### src/rtl/alu_op_sequencer_pkg.sv
// Shared definitions for the ALU issue sequencer: funct codes, output tags,
// FSM state encoding and the single-cycle opcode classifier.
package alu_op_pkg;

  localparam logic [5:0] F_AND   = 6'd36;
  localparam logic [5:0] F_OR    = 6'd37;
  localparam logic [5:0] F_ADD   = 6'd32;
  localparam logic [5:0] F_SUB   = 6'd34;
  localparam logic [5:0] F_SLT   = 6'd42;
  localparam logic [5:0] F_SLL   = 6'd0;
  localparam logic [5:0] F_MULTU = 6'd25;
  localparam logic [5:0] F_MFHI  = 6'd16;
  localparam logic [5:0] F_MFLO  = 6'd18;

  localparam logic [1:0] TAG_SINGLE = 2'd0;
  localparam logic [1:0] TAG_HI     = 2'd1;
  localparam logic [1:0] TAG_LO     = 2'd2;
  localparam logic [1:0] TAG_ERR    = 2'd3;

  typedef enum logic [2:0] {
    S_IDLE,
    S_EXEC,
    S_MUL,
    S_RD_HI,
    S_RD_LO
  } state_t;

  // True for opcodes whose result is available combinationally in one cycle.
  function automatic logic is_single_cycle(input logic [5:0] funct);
    case (funct)
      F_AND, F_OR, F_ADD, F_SUB, F_SLT, F_SLL: is_single_cycle = 1'b1;
      default:                                  is_single_cycle = 1'b0;
    endcase
  endfunction

endpackage

### src/rtl/alu_op_sequencer_if.sv
// Operation input, result output and ALU drive/return signals of the
// sequencer. slave is the sequencer's view, master the surrounding logic.
interface alu_op_sequencer_if #(
  parameter int WIDTH = 32
);
  logic             in_valid;
  logic             in_ready;
  logic [5:0]       in_ctrl;
  logic [WIDTH-1:0] in_a;
  logic [WIDTH-1:0] in_b;
  logic [5:0]       alu_ctrl;
  logic [WIDTH-1:0] alu_a;
  logic [WIDTH-1:0] alu_b;
  logic [WIDTH-1:0] alu_result;
  logic             out_valid;
  logic             out_ready;
  logic [WIDTH-1:0] out_data;
  logic [1:0]       out_tag;
  logic             busy;

  modport slave (
    input  in_valid, in_ctrl, in_a, in_b, alu_result, out_ready,
    output in_ready, alu_ctrl, alu_a, alu_b, out_valid, out_data, out_tag, busy
  );

  modport master (
    output in_valid, in_ctrl, in_a, in_b, alu_result, out_ready,
    input  in_ready, alu_ctrl, alu_a, alu_b, out_valid, out_data, out_tag, busy
  );
endinterface

### src/rtl/alu_op_sequencer_out_slot.sv
// One-entry valid/ready result register. A capture in the same cycle as a
// pop replaces the entry with no bubble; the sequencer only captures when
// the slot is empty or being popped.
module alu_out_slot #(
  parameter int WIDTH = 32
) (
  input  logic             clk,
  input  logic             rst,
  input  logic             cap,
  input  logic [WIDTH-1:0] cap_data,
  input  logic [1:0]       cap_tag,
  input  logic             out_ready,
  output logic             out_valid,
  output logic [WIDTH-1:0] out_data,
  output logic [1:0]       out_tag
);

  // Load on capture, otherwise drain when the consumer takes the entry.
  always_ff @(posedge clk) begin
    if (rst) begin
      out_valid <= 1'b0;
      out_data  <= '0;
      out_tag   <= 2'd0;
    end else if (cap) begin
      out_valid <= 1'b1;
      out_data  <= cap_data;
      out_tag   <= cap_tag;
    end else if (out_ready) begin
      out_valid <= 1'b0;
    end
  end

endmodule

### src/rtl/alu_op_sequencer.sv
// Issue stage in front of the multicycle ALU. Single-cycle ops run for one
// EXEC cycle; MULTU holds the ALU for MUL_WAIT cycles and then reads HI and
// LO back, each result landing in the output slot with its tag.
//
// state  | meaning
// IDLE   | ALU parked on AND, waiting for an op (bad codes answered here)
// EXEC   | single-cycle op on the ALU, result captured this cycle
// MUL    | MULTU held on the ALU while the wait counter runs down
// RD_HI  | MFHI on the ALU, waiting for a free slot to capture HI
// RD_LO  | MFLO on the ALU, waiting for a free slot to capture LO
module alu_op_sequencer
  import alu_op_pkg::*;
#(
  parameter int WIDTH    = 32,
  parameter int MUL_WAIT = 35
) (
  input  logic               clk,
  input  logic               rst,
  alu_op_sequencer_if.slave  bus
);

  localparam logic [5:0] CNT_INIT = 6'(MUL_WAIT - 1);

  state_t           state, state_nxt;
  logic [5:0]       cnt, cnt_nxt;
  logic [5:0]       op_ctrl;
  logic [WIDTH-1:0] op_a, op_b;
  logic             slot_valid, slot_free, accept;
  logic             cap;
  logic [WIDTH-1:0] cap_data;
  logic [1:0]       cap_tag;
  logic [5:0]       alu_ctrl_c;

  assign slot_free    = !slot_valid || bus.out_ready;
  assign bus.in_ready = (state == S_IDLE) && slot_free;
  assign accept       = bus.in_valid && bus.in_ready;
  assign bus.alu_ctrl = alu_ctrl_c;
  assign bus.alu_a    = op_a;
  assign bus.alu_b    = op_b;
  assign bus.busy     = (state != S_IDLE) || slot_valid;
  assign bus.out_valid = slot_valid;

  // State, wait counter and the latched operation.
  always_ff @(posedge clk) begin
    if (rst) begin
      state   <= S_IDLE;
      cnt     <= 6'd0;
      op_ctrl <= 6'd0;
      op_a    <= '0;
      op_b    <= '0;
    end else begin
      state <= state_nxt;
      cnt   <= cnt_nxt;
      if (accept) begin
        op_ctrl <= bus.in_ctrl;
        op_a    <= bus.in_a;
        op_b    <= bus.in_b;
      end
    end
  end

  // Next state, ALU opcode and output-slot capture.
  always_comb begin
    state_nxt  = state;
    cnt_nxt    = cnt;
    alu_ctrl_c = F_AND;
    cap        = 1'b0;
    cap_data   = bus.alu_result;
    cap_tag    = TAG_SINGLE;
    case (state)
      S_IDLE: begin
        if (accept) begin
          if (is_single_cycle(bus.in_ctrl)) begin
            state_nxt = S_EXEC;
          end else if (bus.in_ctrl == F_MULTU) begin
            state_nxt = S_MUL;
            cnt_nxt   = CNT_INIT;
          end else begin
            cap      = 1'b1;
            cap_data = '0;
            cap_tag  = TAG_ERR;
          end
        end
      end
      S_EXEC: begin
        alu_ctrl_c = op_ctrl;
        cap        = 1'b1;
        state_nxt  = S_IDLE;
      end
      S_MUL: begin
        alu_ctrl_c = F_MULTU;
        if (cnt == 6'd0) state_nxt = S_RD_HI;
        else             cnt_nxt   = cnt - 6'd1;
      end
      S_RD_HI: begin
        alu_ctrl_c = F_MFHI;
        if (slot_free) begin
          cap       = 1'b1;
          cap_tag   = TAG_HI;
          state_nxt = S_RD_LO;
        end
      end
      S_RD_LO: begin
        alu_ctrl_c = F_MFLO;
        if (slot_free) begin
          cap       = 1'b1;
          cap_tag   = TAG_LO;
          state_nxt = S_IDLE;
        end
      end
      default: state_nxt = S_IDLE;
    endcase
  end

  alu_out_slot #(.WIDTH(WIDTH)) u_slot (
    .clk       (clk),
    .rst       (rst),
    .cap       (cap),
    .cap_data  (cap_data),
    .cap_tag   (cap_tag),
    .out_ready (bus.out_ready),
    .out_valid (slot_valid),
    .out_data  (bus.out_data),
    .out_tag   (bus.out_tag)
  );

endmodule

### src/flat_wrapper.sv
// flat-port wrapper written by rule: the top's interface ports become plain ports
module alu_op_sequencer_flat import alu_op_pkg::*;
#(
  parameter int WIDTH    = 32,
  parameter int MUL_WAIT = 35
)
  (clk, rst, bus_in_valid, bus_in_ctrl, bus_in_a, bus_in_b, bus_alu_result, bus_out_ready, bus_in_ready, bus_alu_ctrl, bus_alu_a, bus_alu_b, bus_out_valid, bus_out_data, bus_out_tag, bus_busy);
  alu_op_sequencer_if #(.WIDTH(WIDTH)) bus_i ();
  input  logic clk;
  input  logic rst;
  input wire logic [$bits(bus_i.in_valid)-1:0] bus_in_valid;
  input wire logic [$bits(bus_i.in_ctrl)-1:0] bus_in_ctrl;
  input wire logic [$bits(bus_i.in_a)-1:0] bus_in_a;
  input wire logic [$bits(bus_i.in_b)-1:0] bus_in_b;
  input wire logic [$bits(bus_i.alu_result)-1:0] bus_alu_result;
  input wire logic [$bits(bus_i.out_ready)-1:0] bus_out_ready;
  output wire logic [$bits(bus_i.in_ready)-1:0] bus_in_ready;
  output wire logic [$bits(bus_i.alu_ctrl)-1:0] bus_alu_ctrl;
  output wire logic [$bits(bus_i.alu_a)-1:0] bus_alu_a;
  output wire logic [$bits(bus_i.alu_b)-1:0] bus_alu_b;
  output wire logic [$bits(bus_i.out_valid)-1:0] bus_out_valid;
  output wire logic [$bits(bus_i.out_data)-1:0] bus_out_data;
  output wire logic [$bits(bus_i.out_tag)-1:0] bus_out_tag;
  output wire logic [$bits(bus_i.busy)-1:0] bus_busy;
  assign bus_i.in_valid = bus_in_valid;
  assign bus_i.in_ctrl = bus_in_ctrl;
  assign bus_i.in_a = bus_in_a;
  assign bus_i.in_b = bus_in_b;
  assign bus_i.alu_result = bus_alu_result;
  assign bus_i.out_ready = bus_out_ready;
  assign bus_in_ready = bus_i.in_ready;
  assign bus_alu_ctrl = bus_i.alu_ctrl;
  assign bus_alu_a = bus_i.alu_a;
  assign bus_alu_b = bus_i.alu_b;
  assign bus_out_valid = bus_i.out_valid;
  assign bus_out_data = bus_i.out_data;
  assign bus_out_tag = bus_i.out_tag;
  assign bus_busy = bus_i.busy;
  alu_op_sequencer #(.WIDTH(WIDTH), .MUL_WAIT(MUL_WAIT)) u_core (.clk(clk), .rst(rst), .bus(bus_i));
endmodule
### config.mk
export PLATFORM = ihp-sg13g2
export DESIGN_NAME = alu_op_sequencer_flat
export DESIGN_NICKNAME = d
export VERILOG_FILES = /design/src/rtl/alu_op_sequencer_pkg.sv /design/src/rtl/alu_op_sequencer_if.sv /design/src/rtl/alu_op_sequencer_out_slot.sv /design/src/rtl/alu_op_sequencer.sv /design/src/flat_wrapper.sv
export SDC_FILE = /design/constraint.sdc
export NUM_CORES = 1
export LEC_CHECK = 0
export BUFFER_PORTS_ARGS = -buffer_cell sg13g2_buf_4
export CORE_ASPECT_RATIO = 1.75
export CORE_MARGIN = 20
export CORE_UTILIZATION = 54
export CTS_CLUSTER_DIAMETER = 100
export DETAILED_ROUTE_END_ITERATION = 8
export HOLD_SLACK_MARGIN = 0.03
export PLACE_DENSITY = 0.84
export SKIP_LAST_GASP = 1
export SLEW_MARGIN = 0
export SYNTH_ARGS = -nofsm -noshare
export SYNTH_HDL_FRONTEND = slang
export SYNTH_SLANG_ARGS = --single-unit
export TNS_END_PERCENT = 30
### constraint.sdc
create_clock -name clk -period 2 [get_ports clk]
set_clock_uncertainty 0.2 [all_clocks]
set_input_delay 0.4 -clock clk [delete_from_list [all_inputs] [get_ports clk]]
set_output_delay 0.4 -clock clk [all_outputs]
set_load 0.02 [all_outputs]
==> impl_metrics.json, run 1 <==
{
  "vias": 7683,
  "post-synth-top-area-cell": "dfrbpq_1",
  "clockBufferDepth": 3,
  "layout_common_cells": "buf_4, nand2_1, a21oi_1",
  "yosys_warnings": 1,
  "cpMaxStageDelayCell": "dlygate4sd3_1",
  "cts.htree.levels": 5,
  "start_util_pct": 55.8,
  "cp_data_arrival_time_ps": 2100,
  "dp_cells": 916,
  "taps": 0,
  "crit_type": "flop to flop",
  "crit_family": "buffers and inverters",
  "setup_ws_ps": -51.5,
  "hp-start": "bus_alu_result[24]",
  "antenna_found_initial": 0,
  "layout-drive-gt1-share_pct": 25.9,
  "num-nets-final": 1173,
  "drv_cap": 0,
  "die_y_um": 215,
  "instances_no_fill": 1079,
  "viasPerCell": 7.12,
  "track_usage_pct": 18.6,
  "finalSetupViolations": 2,
  "tightest_slew_ps": 602,
  "drv_slew": 0,
  "fillCellCount": 152,
  "clk_latency_ps": 370,
  "grt_max_degree": 17,
  "area_growth_pct": 75.1,
  "min_period_ps": 2050,
  "p_per_area_nw_per_um2": 456,
  "rsz0062_at_grt": "yes",
  "ioPinCount": 213,
  "slowest_delay_ps": 420,
  "pre_cts_ws_ps": 114,
  "slew_headroom_pct": 76.0,
  "portBuffers": 212,
  "violations": "max-fanout violations, negative setup slack",
  "critPathMaxFanout": 8,
  "cp.buffers_inverters": 3,
  "crit_chain": "or2_1 > nor3_2 > nand2_2 > buf_2 > buf_1 > nand2_1 > a21oi_1 > dlygate4sd3_1",
  "path_clk_slew_ps": 30,
  "worst_setup_path_start_kind": "flop",
  "final_antenna_net_count": 0,
  "first_global_vias": 6758,
  "synth_top_area_share_pct": 58.9,
  "worst_setup_path_end_kind": "flop",
  "numCtsBuffers": 49,
  "grt_overflow": 0,
  "yosysUniqueCellTypes": 28,
  "yosysSeqAreaShare_pct": 58.9,
  "finalHoldViolations": 0,
  "cts_sinks": 114,
  "hp-class": "input pin to flop",
  "multi_input_area_um2": 3420,
  "synth.area.top_cells": "dfrbpq_1, nand2_1, a21oi_1",
  "core_um2": 17000,
  "clockRootBuffer": "buf_8",
  "drtPass1Iterations": 6,
  "drt-total-wl_um": 48000,
  "status": "finished, violations left",
  "vdd_ir_drop_max_mv": 5.82,
  "required_ps": 2050,
  "timing.fmax_mhz": 487,
  "min_period_over_period_pct": 103,
  "grt_pass1_wl_um": 58300,
  "wire_per_inst_um": 44.5,
  "dieArea_um2": 30200,
  "rr_startpoint": "u_core.state[2]$_SDFFE_PP0P_",
  "drt_iter0_drc": 1055,
  "ys_seq_elements": 114,
  "crit_path_start": "u_core.state[2]$_SDFFE_PP0P_",
  "dp_hpwl_um": 19700,
  "tritoncts": "done",
  "placementRows": 45,
  "drc": 0,
  "synth.cell_area_um2": 9480,
  "area.sequential_um2": 5580,
  "p_leak_uw": 0.267,
  "routabilityCongestion": 0.598,
  "drv_fanout": 1,
  "final_common_cell": "buf_4",
  "die_w_um": 140,
  "num_antenna_cells": 0,
  "netlist_instances": 576,
  "syn_avg_cell_area_um2": 16.5
}
[cells by family (layout without fill, tap and decap cells)]
family	Yosys count	after routing	share of synthesized area [%]
buffers and inverters	51	441	5.11
other	1	114	0.0766
AO/OA/AOI/OAI	138	138	13.6
flip-flops	114	114	58.9
AND/OR/NAND/NOR	272	272	22.2
[where the power goes]
group          total [uW]  switching, uW  internal [uW]
clock network        3510           1120           2390
logic                 793            427            366
registers            3270           56.2           3220
[metrics by stage]
step / TNS [ps] / utilization [%] / power (uW) / instance area, um^2 / hold slack, ps
after floorplan: 0 / - / 3510 / 10300 / 75.5
after global placement: 0 / 78.8 / 3800 / 13400 / 83.1
after detailed placement: 0 / 78.8 / 3810 / 13400 / 88.3
after CTS: 0 / 97.2 / 7250 / 16500 / 31.1
after global routing: -547 / 97.7 / 7680 / 16600 / 36.0
final: -70.2 / 97.7 / 7570 / 16600 / 43.8
[flip-flops by register name, indices dropped and copies added, names as in the netlist]
name / count
u_core.bus.alu_a: 32
u_core.bus.alu_b: 32
u_core.u_slot.out_data: 32
u_core.cnt: 6
u_core.op_ctrl: 6
u_core.state: 3
u_core.u_slot.out_tag: 2
u_core.u_slot.out_valid: 1
[per-layer routing]
metal / track usage (%) / wire (um) / up-vias
Metal4: 6.00 / 11200 / 52
Metal1: - / - / 2881
Metal3: 21.2 / 15800 / 1102
Metal5: 0 / 205 / -
Metal2: 52.2 / 20800 / 3648
[path summary, 6_finish.rpt]
kind / end / slack (ps) / cells after the start
setup / recovery: u_core.bus.alu_a[22]$_SDFFE_PP0P_ / -50 / 8
hold / removal: u_core.u_slot.out_data[24]$_SDFFE_PP0P_ / 40 / 3
setup reg to reg: u_core.bus.alu_a[22]$_SDFFE_PP0P_ / -50 / 8
hold reg to reg: u_core.bus.alu_b[25]$_SDFFE_PP0P_ / 110 / 2
[worst min-delay path, delay by kind of cell]
family                 cells  cell delay (ps)
AOI/OAI and AO/OA          1               70
buffers and inverters      1               70
and+or+nand+nor            1               40
[cell usage after synthesis]
cell and number:
buf_8 4, nor4_2 1, nor2b_1 9, buf_1 22, nor2_1 15, or4_1 2
a21o_1 3, nand4_1 1, dfrbpq_1 114, inv_1 5, a22oi_1 2, tiehi 1
a21oi_1 120, or3_1 2, and4_1 1, nand2_1 214, buf_4 4, nand3_1 7
nor3_1 4, nor4_1 4, nand3b_1 1, buf_2 16, nor3_2 1, or2_1 4
a221oi_1 4, o21ai_1 8, a21oi_2 1, nand2b_1 6
[cell type report]
cell class | instances | share of cell area, %
Clock inverter | 14 | 0.459
Clock buffer | 49 | 9.07
Timing Repair Buffer | 373 | 31.1
Sequential cell | 114 | 33.7
Multi-Input combinational cell | 410 | 20.6
Inverter | 5 | 0.164
Tie cell | 114 | 4.99
[what timing repair did]
action | CTS | global route
gates resized for setup | 0 | 8
setup endpoints to repair | 0 | 36
endpoints found under the hold margin | 94 | 2
hold buffers | 95 | 2
setup buffers | 0 | 3
No activity file was read; power rests on OpenSTA's default activity.
==> inputs of run 2 (changes only) <==
--- a/config.mk
+++ b/config.mk
@@ -5,6 +5,7 @@
 export SDC_FILE = /design/constraint.sdc
 export NUM_CORES = 1
 export LEC_CHECK = 0
+export ABC_AREA = 1
 export BUFFER_PORTS_ARGS = -buffer_cell sg13g2_buf_4
 export CORE_ASPECT_RATIO = 1.75
 export CORE_MARGIN = 20
@@ -12,7 +13,7 @@
 export CTS_CLUSTER_DIAMETER = 100
 export DETAILED_ROUTE_END_ITERATION = 8
 export HOLD_SLACK_MARGIN = 0.03
-export PLACE_DENSITY = 0.84
+export PLACE_DENSITY = 0.92
 export SKIP_LAST_GASP = 1
 export SLEW_MARGIN = 0
 export SYNTH_ARGS = -nofsm -noshare
==> run 2 against run 1 <==
- the run ends with max-fanout violations unresolved
- final area down 8.5%
- cell count is 7.0% lower
- wire length fell by 35%
- setup slack gained 140 ps
- sequential power increased by 38%
- register-to-register slack gained 260 ps
- count of clock-buffer cells in the layout unchanged
- utilization fell by 7.8 points
- synthesized area is 0.88% lower
- critical path depth grew 2
- clock power decreased by 4%
- critical path type is now input pin to flop
==> impl_metrics.json, run 2 <==
{
  "metal2Wirelength_um": 16500,
  "slew_headroom_pct": 91.2,
  "synthTopCellsByCount": "dfrbpq_1, o21ai_1, inv_1, a21oi_1, nor2_1",
  "clockBufferDepth": 3,
  "worst_setup_path_start_kind": "input pin",
  "p_leak_uw": 0.286,
  "final_core_util_pct": 89.9,
  "clk_latency_ps": 370,
  "placementRows": 45,
  "hold_slack_ps": 39.5,
  "grt_pass1_wl_um": 45000,
  "yosysMostFrequentCell": "dfrbpq_1",
  "viasPerCell": 5.95,
  "tritoncts": "done",
  "vdd_ir_drop_max_mv": 15.2,
  "post-synth-top-area-cell": "dfrbpq_1",
  "ys.flop_type": "dfrbpq_1",
  "rsz0062_at_grt": "no",
  "slowest_delay_ps": 360,
  "path_clk_slew_ps": 20,
  "drtPass1Iterations": 5,
  "min_period_over_period_pct": 95.8,
  "drv_slew": 0,
  "grt_overflow": 0,
  "cts.htree.levels": 5,
  "yosys_warnings": 1,
  "final_antenna_net_count": 0,
  "taps": 0,
  "required_ps": 2020,
  "antenna_found_initial": 0,
  "core_um2": 16900,
  "synth.area.top_cells": "dfrbpq_1, o21ai_1, a21oi_1",
  "cts_sinks": 114,
  "area_growth_pct": 61.7,
  "dp_hpwl_um": 20700,
  "portBuffers": 212,
  "critPathMaxFanout": 8,
  "grt_max_degree": 17,
  "ys_seq_elements": 114,
  "top_layer": "Metal5",
  "die_y_um": 214,
  "num-nets-final": 1098,
  "finalSetupViolations": 0,
  "routabilityCongestion": 0.593,
  "cp_data_arrival_time_ps": 1930,
  "tightest_slew_ps": 220,
  "area.sequential_um2": 5590,
  "start_util_pct": 55.6,
  "hp-class": "input pin to flop",
  "p_per_area_nw_per_um2": 769,
  "yosysUniqueCellTypes": 22,
  "layout_common_cells": "buf_4, tiehi, dfrbpq_1",
  "multi_input_area_um2": 2980,
  "wl_metal3_um": 11900,
  "first_global_vias": 5640,
  "wl_metal4_um": 2840,
  "wire_per_inst_um": 31.1,
  "syn_avg_cell_area_um2": 16.1,
  "track_usage_pct": 14.0,
  "drc": 0,
  "finalHoldViolations": 0,
  "netlist_instances": 582,
  "ioPinCount": 213,
  "status": "finished, violations left",
  "num_antenna_cells": 0,
  "final_common_cell": "buf_4",
  "drv_cap": 0,
  "fillCellCount": 442,
  "die_w_um": 140,
  "worst_setup_path_end_kind": "flop",
  "drt-total-wl_um": 31200,
  "min_period_ps": 1920,
  "cpMaxStageDelayCell": "dlygate4sd3_1",
  "dieArea_um2": 30000,
  "drv_fanout": 1,
  "drt_iter0_drc": 654,
  "clockRootBuffer": "buf_8",
  "layout-drive-gt1-share_pct": 27.7,
  "timing.fmax_mhz": 522,
  "crit_chain": "dlygate4sd3_1 > buf_4 > inv_1 > nor2_1 > nand3_1 > nand3_1 > buf_1 > buf_1 > o21ai_1 > nor3_1",
  "synth.cell_area_um2": 9390,
  "crit_type": "input pin to flop",
  "vias": 5977,
  "yosysSeqAreaShare_pct": 59.4,
  "violations": "max-fanout violations",
  "synth_top_area_share_pct": 59.4,
  "numCtsBuffers": 49
}
==> run 2: cell count changes after synthesis, moves of 33 or more <==
cell,previous run,this run
nand2_1,214,20
o21ai_1,8,112
inv_1,5,90
nor2_1,15,56
a21oi_1,120,83
nor3_1,4,37
==> run 2: critical path: cells and delay by family <==
| family | cells | cell delay, ps |
|---|---|---|
| compound gates | 1 | 110 |
| simple gates | 4 | 520 |
| buf+inv | 5 | 900 |
==> run 2: cell type report <==
cell class,instances,area share (%)
multi-input cells,337,19.6
tie cells,114,5.45
clock inverters,14,0.502
inverters,92,3.36
flip-flops and latches,114,36.8
clock buffers,49,9.90
repair buffers,284,24.4
==> run 2: final timing paths <==
kind	endpoint	from	slack [ps]	cells past startpoint
worst min-delay path	u_core.bus.alu_b[17]$_SDFFE_PP0P_	bus_in_b[17]	40	3
worst max register to register	u_core.bus.alu_a[30]$_SDFFE_PP0P_	u_core.state[2]$_SDFFE_PP0P_	210	9
worst min register to register	u_core.bus.alu_b[17]$_SDFFE_PP0P_	u_core.bus.alu_b[17]$_SDFFE_PP0P_	90	2
worst max-delay path	u_core.u_slot.out_data[28]$_SDFFE_PP0P_	bus_in_ctrl[0]	80	10
==> run 2: what timing repair did <==
item | 4_1_cts | 5_1_grt
hold buffers | 5 | 6
pin swaps | 0 | 1
gates cloned | 0 | 0
setup buffers | 0 | 1
setup endpoints to repair | 3 | 3
gates resized for setup | 3 | 4
endpoints found under the hold margin | 5 | 6
==> run 2: power breakdown <==
part | switching, uW | internal [uW]
Combinational | 2320 | 1470
Clock | 989 | 2390
Sequential | 340 | 4170
==> run 2: cell families (layout without fill, tap and decap cells) <==
logic type,Yosys count,count (layout),share of synthesized area [%]
compound gates,199,199,19.4
simple gates,137,137,11.9
buf+inv,130,439,9.00
flops,114,114,59.4
other cells,1,114,0.0772
xor+xnor,1,1,0.154
==> run 2: metrics by stage <==
step / setup slack [ps] / cell area [um^2] / std cells / TNS [ps] / total power (uW)
floorplan: 520 / 10200 / 695 / 0 / 6400
global placement: 263 / 13400 / 929 / 0 / 7830
detailed placement: 162 / 13400 / 929 / 0 / 8010
CTS: -8.28 / 15100 / 997 / -8.28 / 11500
global route: 0.521 / 15200 / 1004 / 0 / 12100
finish: 84.8 / 15200 / 1004 / 0 / 11700
==> run 2: routing by layer <==
layer / track usage (%) / vias up
Metal5: 0 / -
Metal4: 1.73 / 2
Metal3: 17.9 / 401
Metal2: 39.3 / 2847
Metal1: - / 2727
==> inputs of run 3 (changes only) <==
--- a/config.mk
+++ b/config.mk
@@ -14,6 +14,7 @@
 export DETAILED_ROUTE_END_ITERATION = 8
 export HOLD_SLACK_MARGIN = 0.03
 export PLACE_DENSITY = 0.92
+export RECOVER_POWER = 25
 export SKIP_LAST_GASP = 1
 export SLEW_MARGIN = 0
 export SYNTH_ARGS = -nofsm -noshare
==> run 3 against run 2 <==
- sequential power barely moved
- power fell by 2.2%
- register-to-register slack barely moved
- sequential cell count did not move
- fmax fell by 1.1%
- wire length fell by 0.11%
- non-clock buffer count did not move
- the flow still finishes with violations (max-fanout violations)
- via count rose by 0.92%
- utilization fell by 2.4 points
==> impl_metrics.json, run 3 (synthesis results as in run 2) <==
{
  "status": "finished, violations left",
  "violations": "max-fanout violations",
  "p_leak_uw": 0.295,
  "hold_depth": 3,
  "grt_use_metal2_pct": 39.3,
  "vias": 6032,
  "crit_family": "buffers and inverters",
  "final_common_cell": "buf_4",
  "ioPinCount": 213,
  "cp_data_arrival_time_ps": 1950,
  "placementRows": 45,
  "clk_latency_ps": 370,
  "drt-total-wl_um": 31200,
  "slowest_delay_ps": 360,
  "grt-busiest-layer": "Metal2",
  "worst_setup_path_end_kind": "flop",
  "min_period_over_period_pct": 96.8,
  "cpMaxStageDelayCell": "dlygate4sd3_1",
  "finalSetupViolations": 0,
  "tightest_slew_ps": 223,
  "hp-class": "input pin to flop",
  "num-nets-final": 1098,
  "dieArea_um2": 30000,
  "cp.buffers_inverters": 5,
  "drtPass1Iterations": 5,
  "path_clk_slew_ps": 20,
  "antenna_found_initial": 0,
  "cts_sinks": 114,
  "fin_area_um2": 14800,
  "grt_overflow": 0,
  "rsz0062_at_grt": "no",
  "vdd_ir_drop_max_mv": 15.2,
  "fillCellCount": 486,
  "drt_iter0_drc": 613,
  "start_util_pct": 55.6,
  "cts.htree.levels": 5,
  "dp_cells": 929,
  "grtUsagemetal4_pct": 1.73,
  "core_um2": 16900,
  "p_per_area_nw_per_um2": 773,
  "worst_setup_path_start_kind": "input pin",
  "area_growth_pct": 57.4,
  "numCtsBuffers": 49,
  "hold_slack_ps": 37.6,
  "drv_slew": 0,
  "drv_cap": 0,
  "crit_type": "input pin to flop",
  "layout_common_cells": "buf_4, buf_1, tiehi",
  "tritoncts": "done",
  "viasPerCell": 6.01,
  "routabilityCongestion": 0.593,
  "layout-drive-gt1-share_pct": 22.2,
  "min_period_ps": 1940,
  "required_ps": 2010,
  "finalHoldViolations": 0,
  "critPathMaxFanout": 8,
  "rr_worst_depth": 9,
  "final_antenna_net_count": 0,
  "track_usage_pct": 14.0,
  "grt_pass1_wl_um": 45000,
  "grt_max_degree": 17,
  "use_metal3_pct": 17.9,
  "slew_headroom_pct": 91.1,
  "drv_fanout": 1,
  "crit_chain": "dlygate4sd3_1 > buf_4 > inv_1 > nor2_1 > nand3_1 > nand3_1 > buf_1 > buf_1 > o21ai_1 > nor3_1",
  "drc": 0,
  "die_y_um": 214,
  "place_area_um2": 13400,
  "timing.fmax_mhz": 516,
  "clockRootBuffer": "buf_8",
  "portBuffers": 212,
  "num_antenna_cells": 0,
  "instances_no_fill": 1004,
  "cp.depth": 10,
  "taps": 0,
  "wire_per_inst_um": 31.1,
  "clockBufferDepth": 3,
  "die_w_um": 140,
  "dp_hpwl_um": 20700,
  "first_global_vias": 5640
}
[run 3: cell count changes in the layout (fill, tap and decap cells not counted)]
cell,previous run,this run
buf_1,59,114
buf_4,213,158
[run 3: layout make-up]
cell class | instances | area (um^2) | area share [%]
inverter | 92 | 510 | 3.45
timing repair buffer | 284 | 3310 | 22.4
clock inverter | 14 | 76.2 | 0.515
tie | 114 | 827 | 5.59
clock buffer | 49 | 1500 | 10.2
multi-input combinational | 337 | 2980 | 20.1
sequential | 114 | 5590 | 37.8
[run 3: routing by layer]
metal	wire length [um]	part of all wire [%]
Metal2	16200	52
Metal3	11700	38
Metal4	3170	10
Metal5	100	0.32
[run 3: repair_timing]
item,CTS,global route
pin swaps,0,1
hold buffers,5,6
endpoints found under the setup margin,3,3
resized for setup,3,4
setup buffers,0,1
endpoints found under the hold margin,5,6
[run 3: final timing paths]
kind,from,slack (ps),end
max,bus_in_ctrl[0],60,u_core.u_slot.out_data[28]$_SDFFE_PP0P_
min reg2reg,u_core.bus.alu_b[17]$_SDFFE_PP0P_,80,u_core.bus.alu_b[17]$_SDFFE_PP0P_
max reg2reg,u_core.state[2]$_SDFFE_PP0P_,210,u_core.bus.alu_a[30]$_SDFFE_PP0P_
min,bus_in_b[17],40,u_core.bus.alu_b[17]$_SDFFE_PP0P_
[run 3: through the flow]
stage | setup TNS, ps | util (%) | setup WS, ps | power (uW)
global route | 0 | 87.5 | 0.521 | 11900
detailed placement | 0 | 79.3 | 162 | 8010
global placement | 0 | 79.3 | 263 | 7830
CTS | -8.28 | 89.2 | -8.28 | 11500
finish | 0 | 87.5 | 63.6 | 11400
floorplan | 0 | - | 520 | 6400
[run 3: worst min-delay path, delay by kind of cell]
family / cells / cell delay [ps]
buffers and inverters: 1 / 60
AOI/OAI and AO/OA: 2 / 110
[run 3: power breakdown]
part	switching [uW]	internal, uW	total [uW]
clock	986	2390	3370
combinational	2310	1250	3560
sequential	320	4170	4490
total	3620	7810	11400
